File: src/rtl/encoder0_pkg.sv
// Shared widths and FSM state encoding for the one-hot to binary encoder host.
package encoder0_pkg;

    localparam int IN_W  = 16;
    localparam int OUT_W = 8;
    localparam int IDX_W = 4;
    localparam int ADR_W = 13;
    localparam int SIG_W = 14;
    localparam int PAT_W = 128;

    typedef enum logic [3:0] {
        S_IDLE    = 4'd0,
        S_CAPTURE = 4'd1,
        S_OUTPUT  = 4'd2,
        S_WAIT    = 4'd3
    } state_t;

endpackage

File: src/rtl/encoder0_prio16.sv
// Combinational lowest-set-bit priority encoder with zero and one-hot detection.
module encoder0_prio16
    import encoder0_pkg::*;
(
    input  logic [IN_W-1:0]  vec_i,
    output logic [IDX_W-1:0] idx_o,
    output logic             is_zero_o,
    output logic             is_onehot_o
);

    // Scan from the top down so the lowest set bit is the last one written.
    always_comb begin
        idx_o = '0;
        for (int i = IN_W - 1; i >= 0; i--) begin
            if (vec_i[i]) begin
                idx_o = IDX_W'(i);
            end
        end
    end

    assign is_zero_o   = (vec_i == '0);
    assign is_onehot_o = !is_zero_o && ((vec_i & (vec_i - IN_W'(1))) == '0);

endmodule

File: src/rtl/encoder0_host.sv
// Encoder host: enable-gated 4-state capture sequence with a one-cycle valid pulse,
// plus a free-running (enable-gated) pattern generator and program address counter.
module encoder0_host
    import encoder0_pkg::*;
#(
    parameter logic [PAT_W-1:0] ENCODE_PATTERN = 128'h0123456789ABCDEF0123456789ABCDEF,
    parameter logic [OUT_W-1:0] INVALID_CODE   = 8'hFF
) (
    input  logic             clk,
    input  logic             pon_rst_i,
    input  logic [IN_W-1:0]  decoded_input,
    input  logic             encode_enable,
    output logic [OUT_W-1:0] encoded_output,
    output logic             encode_error,
    output logic             encode_valid,
    output logic [SIG_W-1:0] signature_out,
    output logic [ADR_W-1:0] prog_adr_out
);

    state_t             state_q, state_d;
    logic [OUT_W-1:0]   out_q, out_d;
    logic               err_q, err_d;
    logic               valid_q, valid_d;
    logic [PAT_W-1:0]   pat_q, pat_d;
    logic [ADR_W-1:0]   adr_q, adr_d;

    logic [IDX_W-1:0]   prio_idx;
    logic               prio_zero;
    logic               prio_onehot;

    encoder0_prio16 u_prio (
        .vec_i       (decoded_input),
        .idx_o       (prio_idx),
        .is_zero_o   (prio_zero),
        .is_onehot_o (prio_onehot)
    );

    always_comb begin
        state_d = state_q;
        out_d   = out_q;
        err_d   = err_q;
        valid_d = 1'b0;
        pat_d   = pat_q;
        adr_d   = adr_q;
        if (encode_enable) begin
            pat_d   = {pat_q[PAT_W-2:0], pat_q[127] ^ pat_q[95] ^ decoded_input[0]};
            adr_d   = adr_q + ADR_W'(1);
            valid_d = valid_q;
            case (state_q)
                S_IDLE: begin
                    out_d   = '0;
                    err_d   = 1'b0;
                    valid_d = 1'b0;
                    state_d = S_CAPTURE;
                end
                S_CAPTURE: begin
                    out_d   = prio_zero ? INVALID_CODE
                                        : {{(OUT_W-IDX_W){1'b0}}, prio_idx};
                    err_d   = !prio_onehot;
                    state_d = S_OUTPUT;
                end
                S_OUTPUT: begin
                    valid_d = 1'b1;
                    state_d = S_WAIT;
                end
                S_WAIT: begin
                    valid_d = 1'b0;
                    state_d = S_IDLE;
                end
                default: state_d = S_IDLE;
            endcase
        end
    end

    always_ff @(posedge clk) begin
        if (pon_rst_i) begin
            state_q <= S_IDLE;
            out_q   <= '0;
            err_q   <= 1'b0;
            valid_q <= 1'b0;
            pat_q   <= ENCODE_PATTERN;
            adr_q   <= '0;
        end else begin
            state_q <= state_d;
            out_q   <= out_d;
            err_q   <= err_d;
            valid_q <= valid_d;
            pat_q   <= pat_d;
            adr_q   <= adr_d;
        end
    end

    assign encoded_output = out_q;
    assign encode_error   = err_q;
    assign encode_valid   = valid_q;
    assign signature_out  = pat_q[SIG_W-1:0];
    assign prog_adr_out   = adr_q;

endmodule
File: config.mk
export PLATFORM = asap7
export DESIGN_NAME = encoder0_host
export DESIGN_NICKNAME = d
export VERILOG_FILES = /design/src/rtl/encoder0_pkg.sv /design/src/rtl/encoder0_prio16.sv /design/src/rtl/encoder0_host.sv
export SDC_FILE = /design/constraint.sdc
export NUM_CORES = 1
export LEC_CHECK = 0
export CORE_ASPECT_RATIO = 1.5
export CORE_MARGIN = 2
export CORE_UTILIZATION = 40
export CORNER = BC
export DETAILED_ROUTE_END_ITERATION = 12
export DONT_BUFFER_PORTS = 1
export PLACE_DENSITY = 0.65
export SLEW_MARGIN = 20
export SYNTH_ARGS = -nofsm -noshare
export SYNTH_HDL_FRONTEND = slang
export SYNTH_SLANG_ARGS = --single-unit
export TNS_END_PERCENT = 50
File: constraint.sdc
# times in ps, capacitances in fF
create_clock -name clk -period 580 [get_ports clk]
set_clock_uncertainty 10 [all_clocks]
set_input_delay 116 -clock clk [delete_from_list [all_inputs] [get_ports clk]]
set_output_delay 116 -clock clk [all_outputs]
set_load 3 [all_outputs]
==> impl_metrics.tcl, run 1 <==
set metrics [dict create \
    hp-class "register to register" \
    clock_latency_ps 61 \
    drt-total-wl_um 1360 \
    outcome "completed" \
    start_util 0.406 \
    post_cts_resized 0 \
    postCtsSetupRepairBufs 0 \
    cp.arrival_ps 351 \
    hold_violations 0 \
    yosysSeqAreaShare 0.463 \
    cp.depth 4 \
    reg2reg_slack_ps 365 \
    holdBufCountCts 0 \
    n_fill_cell 1100 \
    cts_tree "built" \
    routedWlPerCell_um 1.62 \
    firstDrtPassIters 4 \
    synth_nets 750 \
    postLayoutCellArea_um2 98.9 \
    grt_usage 0.0444 \
    dp_hpwl_um 862 \
    cts_max_path_buffers 2 \
    syn_area_per_cell_um2 0.129 \
    synth_cells 731 \
    fmax_ghz 3.19 \
    dp_cells 806 \
    synth_area_um2 94.4 \
    whs_ps 31.8 \
    numCtsBuffers 17 \
    leakage_nw 61.3 \
    dpl_cell_area_um2 93.9 \
    ant_nets 0 \
    setup_viol 0 \
    rsz0062_at_grt "false" \
    crit_start "encode_enable" \
    layout_commonest_cell "DFFHQNx1" \
    die_h_um 22.8 \
    grt_pass1_wl_um 2290 \
    synth_cell_type_count 32 \
    power_mw 0.879 \
    io_pins 56 \
    fin_crit_sh 0.540 \
    seq_area_um2 43.7 \
    path_delay_family "buffers and inverters" \
    ys_ff_latch 150 \
    area_growth_pct 4.73 \
    nets 706 \
    multi_input_area_um2 41.9 \
    cts-root-buf "BUFx4" \
    grt_remaining_overflow 0 \
    portBuffers 0 \
    clkSinkCount 150 \
    cp_cell_sequence "INVx2 -> BUFx6f -> NAND2x1 -> OA211x2" \
    fp.dieArea_um2 377 \
    row_count 69 \
    grt_pass1_vias 5119 \
    reg2reg_depth 5 \
    diodes 0 \
    place_ws_ps 265 \
    drt_iter0_drc 160 \
    critPathSlowestCell "NAND2x1" \
    drcViolationCount 0 \
    drive_gt1_frac 0.291 \
    crit_buf_inv 2 \
    crit_end "pat_q[124]" \
    cts.clk_slew.worst_paths_ps 11 \
    post_drt_via_cell_ratio 6.44 \
    setup_tns_ps 0 \
    min_period_ps 313 \
    required_ps 618 \
    via_count 5388 \
    grt_max_degree 165 \
    r2r_start "prog_adr_out[2]" \
    slew_headroom 0.193 \
    drv_slew 0 \
    stdcell_count 836 \
    cap_violations 0 \
    end_kind "register" \
    powerDensity_mw_per_mm2 8890 \
    critPathLaunchType "input pin" \
    layout_common_cells "DFFHQNx1, NAND2x1, INVx1" \
    fp.dieW_um 16.5 \
    ir_worst_vdd_mv 2.29 \
    cp_max_fo 164 \
    r2r-end "prog_adr_out[12]" \
    final_util 0.425 \
    globalplace.congestion 0.547 \
    path_class "input pin to register" \
    htree_levels 4 \
    cpPeakStageDelay_ps 39 \
    worstMarginPinSlew_ps 258 \
    core_area_um2 232 \
    yosysWarnings 1 \
    setup_ws_ps 267 \
]
==> flip-flops by register name, indices dropped and copies added (netlist names) <==
name	flops
prog_adr_out	13
pat_q	128
encoded_output	5
state_q	2
encode_error	1
encode_valid	1
==> layer usage <==
layer / up-vias / share of wire / wire length, um / GRT usage
M7: - / 0 / 0 / 0
M6: 0 / 0 / 0 / 0
M5: 0 / 0.026 / 35 / 0.0158
M4: 45 / 0.092 / 125 / 0.0236
M3: 204 / 0.50 / 675 / 0.0875
M2: 2879 / 0.38 / 521 / 0.0899
M1: 2260 / - / - / -
==> area by class of cell <==
type,instances,area share
clock inverter,1,0.000737
clock buffer,29,0.0496
multi-input combinational,429,0.424
tap,138,0.0407
sequential,150,0.442
timing repair buffer,3,0.00383
inverter,86,0.0385
==> kinds of logic after synthesis <==
family | synth area share
xor gates and xnor gates | 0.0171
adders and majority gates | 0.00139
AOI/OAI and AO/OA | 0.190
buffers and inverters | 0.0924
DFF | 0.463
and+or+nand+nor | 0.236
==> worst min path at each step <==
stage | cells after the start | end | slack (ps) | start
finish | 1 | encoded_output[6] | 32 | encoded_output[6]
global route | 1 | encoded_output[6] | 34 | encoded_output[6]
CTS | 1 | encoded_output[6] | 32 | encoded_output[6]
detailed placement | 1 | encoded_output[6] | 31 | encoded_output[6]
global placement | 1 | encoded_output[6] | 31 | encoded_output[6]
floorplan | 1 | encoded_output[6] | 29 | encoded_output[6]
==> report_power, final <==
part	total [mW]	internal [mW]	switching, mW
Clock	0.364	0.225	0.139
Combinational	0.0860	0.0472	0.0387
Sequential	0.428	0.415	0.0137
==> synthesized netlist by cell type <==
library cell / number / area share
BUFx6f: 2 / 0.0031
OR3x1: 9 / 0.0083
MAJx2: 1 / 0.0014
INVx1: 86 / 0.040
OA21x2: 4 / 0.0043
AOI211x1: 3 / 0.0056
AO21x1: 79 / 0.073
OR4x2: 2 / 0.0025
NAND2x1: 131 / 0.12
AO33x2: 1 / 0.0015
DFFHQNx1: 150 / 0.46
AND3x1: 6 / 0.0056
OR3x4: 1 / 0.0014
OR5x1: 5 / 0.0062
BUFx2: 64 / 0.049
XNOR2x2: 8 / 0.014
NOR3x1: 1 / 0.0017
AOI221x1: 2 / 0.0043
AND2x2: 73 / 0.068
AOI21x1: 4 / 0.0049
XOR2x2: 1 / 0.0017
OR2x2: 7 / 0.0065
AO221x1: 1 / 0.0015
XNOR2x1: 1 / 0.0019
OA31x2: 2 / 0.0046
OA22x2: 1 / 0.0015
OA211x2: 66 / 0.082
AO22x1: 1 / 0.0014
OR4x1: 6 / 0.0065
OR3x2: 1 / 0.0011
NOR2x1: 8 / 0.0074
OAI21x1: 4 / 0.0049
No activity file was read; power rests on OpenSTA's default activity.
==> inputs of run 2 (changes only) <==
Clock period 580 ps to 323 ps, I/O delays scaled along.
==> run 2 against run 1 <==
Compared with the run above: cell count is 0.48% higher; non-clock buffer count is 3 higher; critical endpoint is now prog_adr_out[12]; highest routed layer unchanged; register-to-register slack worse by 260 ps; critical path type unchanged; largest cell class unchanged; via count shrank 0.76%; power up 81%; wire length grew 1.2%; global-route usage hardly changed; flip-flop and latch count stayed put.
==> impl_metrics.tcl, run 2 (synthesis gave the netlist of run 1 again) <==
set metrics [dict create \
    globalplace.congestion 0.554 \
    cap_violations 0 \
    setup_viol 0 \
    rsz0062_at_grt "false" \
    start_util 0.406 \
    core_area_um2 232 \
    firstDrtPassIters 3 \
    clock_latency_ps 61 \
    cp_max_fo 164 \
    area_growth_pct 5.14 \
    grt_pass1_vias 5145 \
    powerDensity_mw_per_mm2 16100 \
    fp.dieW_um 16.5 \
    post_drt_via_cell_ratio 6.37 \
    largest-register "pat_q" \
    drt_iter0_drc 254 \
    whs_ps 3.77 \
    via_count 5347 \
    required_ps 361 \
    n_fill_cell 1072 \
    clkSinkCount 150 \
    worstMarginPinSlew_ps 219 \
    dp_cells 807 \
    ir_worst_vdd_mv 3.54 \
    leakage_nw 61.5 \
    post_cts_resized 0 \
    stdcell_count 840 \
    grt_remaining_overflow 0 \
    cp.arrival_ps 271 \
    dr_wl_m3_um 671 \
    critPathLaunchType "input pin" \
    ant_nets 0 \
    drv_slew 0 \
    fp.dieArea_um2 377 \
    setup_tns_ps 0 \
    min_period_ps 233 \
    nets 709 \
    routedWlPerCell_um 1.63 \
    multi_input_area_um2 41.9 \
    numCtsBuffers 17 \
    grt_pass1_wl_um 2310 \
    wl_m4_um 115 \
    hp-class "input pin to register" \
    grt_usage 0.0446 \
    cts.clk_slew.worst_paths_ps 12 \
    fin_crit_sh 0.721 \
    end_kind "register" \
    power_mw 1.59 \
    wl_m2_um 549 \
    cts-root-buf "BUFx4" \
    htree_levels 4 \
    cts_tree "built" \
    drt-total-wl_um 1370 \
    outcome "completed" \
    diodes 0 \
    dp_hpwl_um 860 \
    layout_commonest_cell "DFFHQNx1" \
    seq_area_um2 43.7 \
    die_h_um 22.8 \
    fmax_ghz 4.29 \
    drive_gt1_frac 0.295 \
    portBuffers 0 \
    grt_max_degree 165 \
    path_class "input pin to register" \
    layout_common_cells "DFFHQNx1, NAND2x1, INVx1" \
    row_count 69 \
    io_pins 56 \
    hold_violations 0 \
    drcViolationCount 0 \
    largest_reg_flops 128 \
    slew_headroom 0.314 \
    cts_max_path_buffers 2 \
]
-- run 2: changes by cell type in the layout (fill, tap and decap cells not counted) --
| cell | before | now |
|---|---|---|
| BUFx2 | 5 | 7 |
| BUFx3 | 1 | 2 |
| BUFx4f | 4 | 6 |
| INVx3 | 2 | 1 |
-- run 2: metrics by stage --
step / worst slack (ps) / utilization / cell area, um^2
final: 90.2 / 0.427 / 99.2
after global routing: 98.6 / 0.427 / 99.2
after CTS: 104 / 0.427 / 99.2
after detailed placement: 61.1 / 0.404 / 94.0
after global placement: 67.0 / 0.404 / 94.0
after floorplan: 95.5 / - / 94.4
-- run 2: final timing paths --
path | start | to | slack (ps) | cells past startpoint
setup / recovery | encode_enable | prog_adr_out[12] | 90 | 5
hold / removal | decoded_input[1] | encoded_output[1] | 4 | 2
setup reg to reg | prog_adr_out[2] | prog_adr_out[12] | 108 | 5
hold reg to reg | encoded_output[6] | encoded_output[6] | 31 | 1
-- run 2: routing by layer --
layer  vias up  GRT usage  part of all wire
M6           0          0                 0
M3         169     0.0857              0.49
M5           0     0.0154             0.027
M7           -          0                 0
M1        2267          -                 -
M2        2861     0.0940              0.40
M4          50     0.0232             0.084
-- run 2: cell type report --
class	count	area share
clock buffers	31	0.0517
multi-input cells	429	0.423
well taps	138	0.0405
repair buffers	6	0.00617
flip-flops and latches	150	0.441
inverters	86	0.0383
-- run 2: report_power, final --
part | switching, mW | leakage, nW | internal (mW)
Sequential | 0.0248 | 22.2 | 0.744
Clock | 0.253 | 4.63 | 0.418
Combinational | 0.0701 | 34.7 | 0.0833
Total | 0.348 | 61.5 | 1.25
-- run 2: worst max-delay path, cell delays in order --
cell	delay, ps
INVx2	16
OR5x1	43
OR3x1	38
OR5x1	39
OAI21x1	7
-- run 2: repair_timing --
item,4_1_cts,5_1_grt
setup buffers,0,0
endpoints found under the hold margin,6,1
hold buffers,1,1
==> inputs of run 3 (changes only) <==
Clock period 323 ps to 240 ps, I/O delays scaled along.
==> run 3 against run 2 <==
Compared with the run above: worst hold slack worse by 0.24 ps; flip-flop and latch count is the same; sequential share of layout area shrank 0.92 points.
==> impl_metrics.tcl, run 3 (synthesis gave the netlist of run 1 again) <==
set metrics [dict create \
    layout_common_cells "DFFHQNx1, NAND2x1, INVx1" \
    via_count 5472 \
    routedWlPerCell_um 1.64 \
    slew_headroom 0.302 \
    min_period_ps 207 \
    cts.clk_slew.worst_paths_ps 12 \
    drv_slew 0 \
    grt_pass1_vias 5340 \
    cp_max_fo 6 \
    postLayoutCellArea_um2 101 \
    globalplace.congestion 0.544 \
    path_delay_family "simple AND/OR/NAND/NOR gates" \
    crit_buf_inv 0 \
    start_util 0.406 \
    ant_nets 0 \
    hold_violations 0 \
    ir_worst_vdd_mv 6.80 \
    stdcell_count 856 \
    grt_max_degree 165 \
    critPathLaunchType "register" \
    critPathSlowestCell "DFFHQNx1" \
    final_util 0.436 \
    dpl_cell_area_um2 94.7 \
    die_h_um 22.8 \
    cpPeakStageDelay_ps 43 \
    largest-register "pat_q" \
    numCtsBuffers 17 \
    worstMarginPinSlew_ps 223 \
    nets 725 \
    cts_tree "built" \
    setup_viol 0 \
    grt_pass1_wl_um 2350 \
    drt-total-wl_um 1400 \
    drt_iter0_drc 188 \
    clkSinkCount 150 \
    post_drt_via_cell_ratio 6.39 \
    diodes 0 \
    fp.dieArea_um2 377 \
    path_class "register to register" \
    grt_usage 0.0453 \
    area_growth_pct 7.38 \
    hp-start "decoded_input[5]" \
    holdBufCountCts 11 \
    end_kind "register" \
    cp.arrival_ps 247 \
    setup_tns_ps 0 \
    core_area_um2 232 \
    fin_crit_sh 0.862 \
    post_cts_resized 0 \
    grt_remaining_overflow 0 \
    dp_hpwl_um 899 \
    crit_top_cell "OR5x1" \
    postCtsSetupRepairBufs 0 \
    cts_max_path_buffers 2 \
    powerDensity_mw_per_mm2 22200 \
    io_pins 56 \
    portBuffers 0 \
    fp.dieW_um 16.5 \
    rsz0062_at_grt "false" \
    hp-class "input pin to register" \
    outcome "completed" \
    fmax_ghz 4.83 \
    required_ps 280 \
    leakage_nw 63.6 \
    drcViolationCount 0 \
    layout_commonest_cell "DFFHQNx1" \
    cp_cell_sequence "OR2x2 -> OR5x1 -> OR3x1 -> OR5x1 -> OAI21x1" \
    cts-root-buf "BUFx4" \
    firstDrtPassIters 4 \
    drive_gt1_frac 0.311 \
    largest_reg_flops 128 \
    row_count 69 \
    dp_cells 813 \
    crit_start "prog_adr_out[2]" \
    r2r_start "prog_adr_out[2]" \
    clock_latency_ps 61 \
    cap_violations 0 \
    htree_levels 4 \
]
[run 3: cell count changes in the layout (fill, tap and decap cells not counted)]
| cell | change |
|---|---|
| BUFx3 | +3 |
| INVx3 | +3 |
| BUFx4f | -1 |
| BUFx24 | +2 |
| BUFx6f | +3 |
| BUFx2 | +6 |
[run 3: power by group]
group / switching [mW] / total, mW / internal [mW] / leakage [nW]
Clock: 0.359 / 1.01 / 0.648 / 5.43
Sequential: 0.0331 / 1.03 / 1.00 / 22.2
Combinational: 0.0970 / 0.211 / 0.114 / 36.0
Total: 0.489 / 2.25 / 1.76 / 63.6
[run 3: worst paths after layout]
kind,to,slack [ps],cells past startpoint
hold / removal,encoded_output[0],4,3
hold reg to reg,encoded_output[6],32,1
setup / recovery,prog_adr_out[12],33,5
setup reg to reg,prog_adr_out[12],33,5
[run 3: layout make-up]
cell class,instances,area [um^2]
fillers,1088,131
flip-flops and latches,150,43.7
inverters,86,3.81
clock buffers,28,5.60
clock inverters,3,0.219
multi-input cells,429,41.9
repair buffers,22,2.04
well taps,138,4.02
[run 3: stage by stage]
| step | setup WS (ps) | hold WS (ps) | total power [mW] |
|---|---|---|---|
| 2_1_floorplan | 29.1 | 29.1 | 1.28 |
| 3_3_place_gp | 24.8 | 31.1 | 1.26 |
| 3_5_place_dp | 20.4 | 30.6 | 1.27 |
| 4_1_cts | 34.9 | 1.71 | 2.27 |
| 5_1_grt | 28.9 | 1.25 | 2.31 |
| 6_report | 33.0 | 3.53 | 2.25 |
[run 3: per-layer routing]
layer	vias to the layer above	GRT usage	routed length, um	part of all wire
M1	2299	-	-	-
M7	-	0	0	0
M3	186	0.0937	717	0.51
M4	37	0.0206	113	0.081
M6	0	0	0	0
M2	2950	0.0903	538	0.38
M5	0	0.0156	34	0.024
[run 3: tightest hold or removal path, stage by stage]
cell	delay [ps]
NOR2x1	6
OA31x2	20
AOI221x1	10
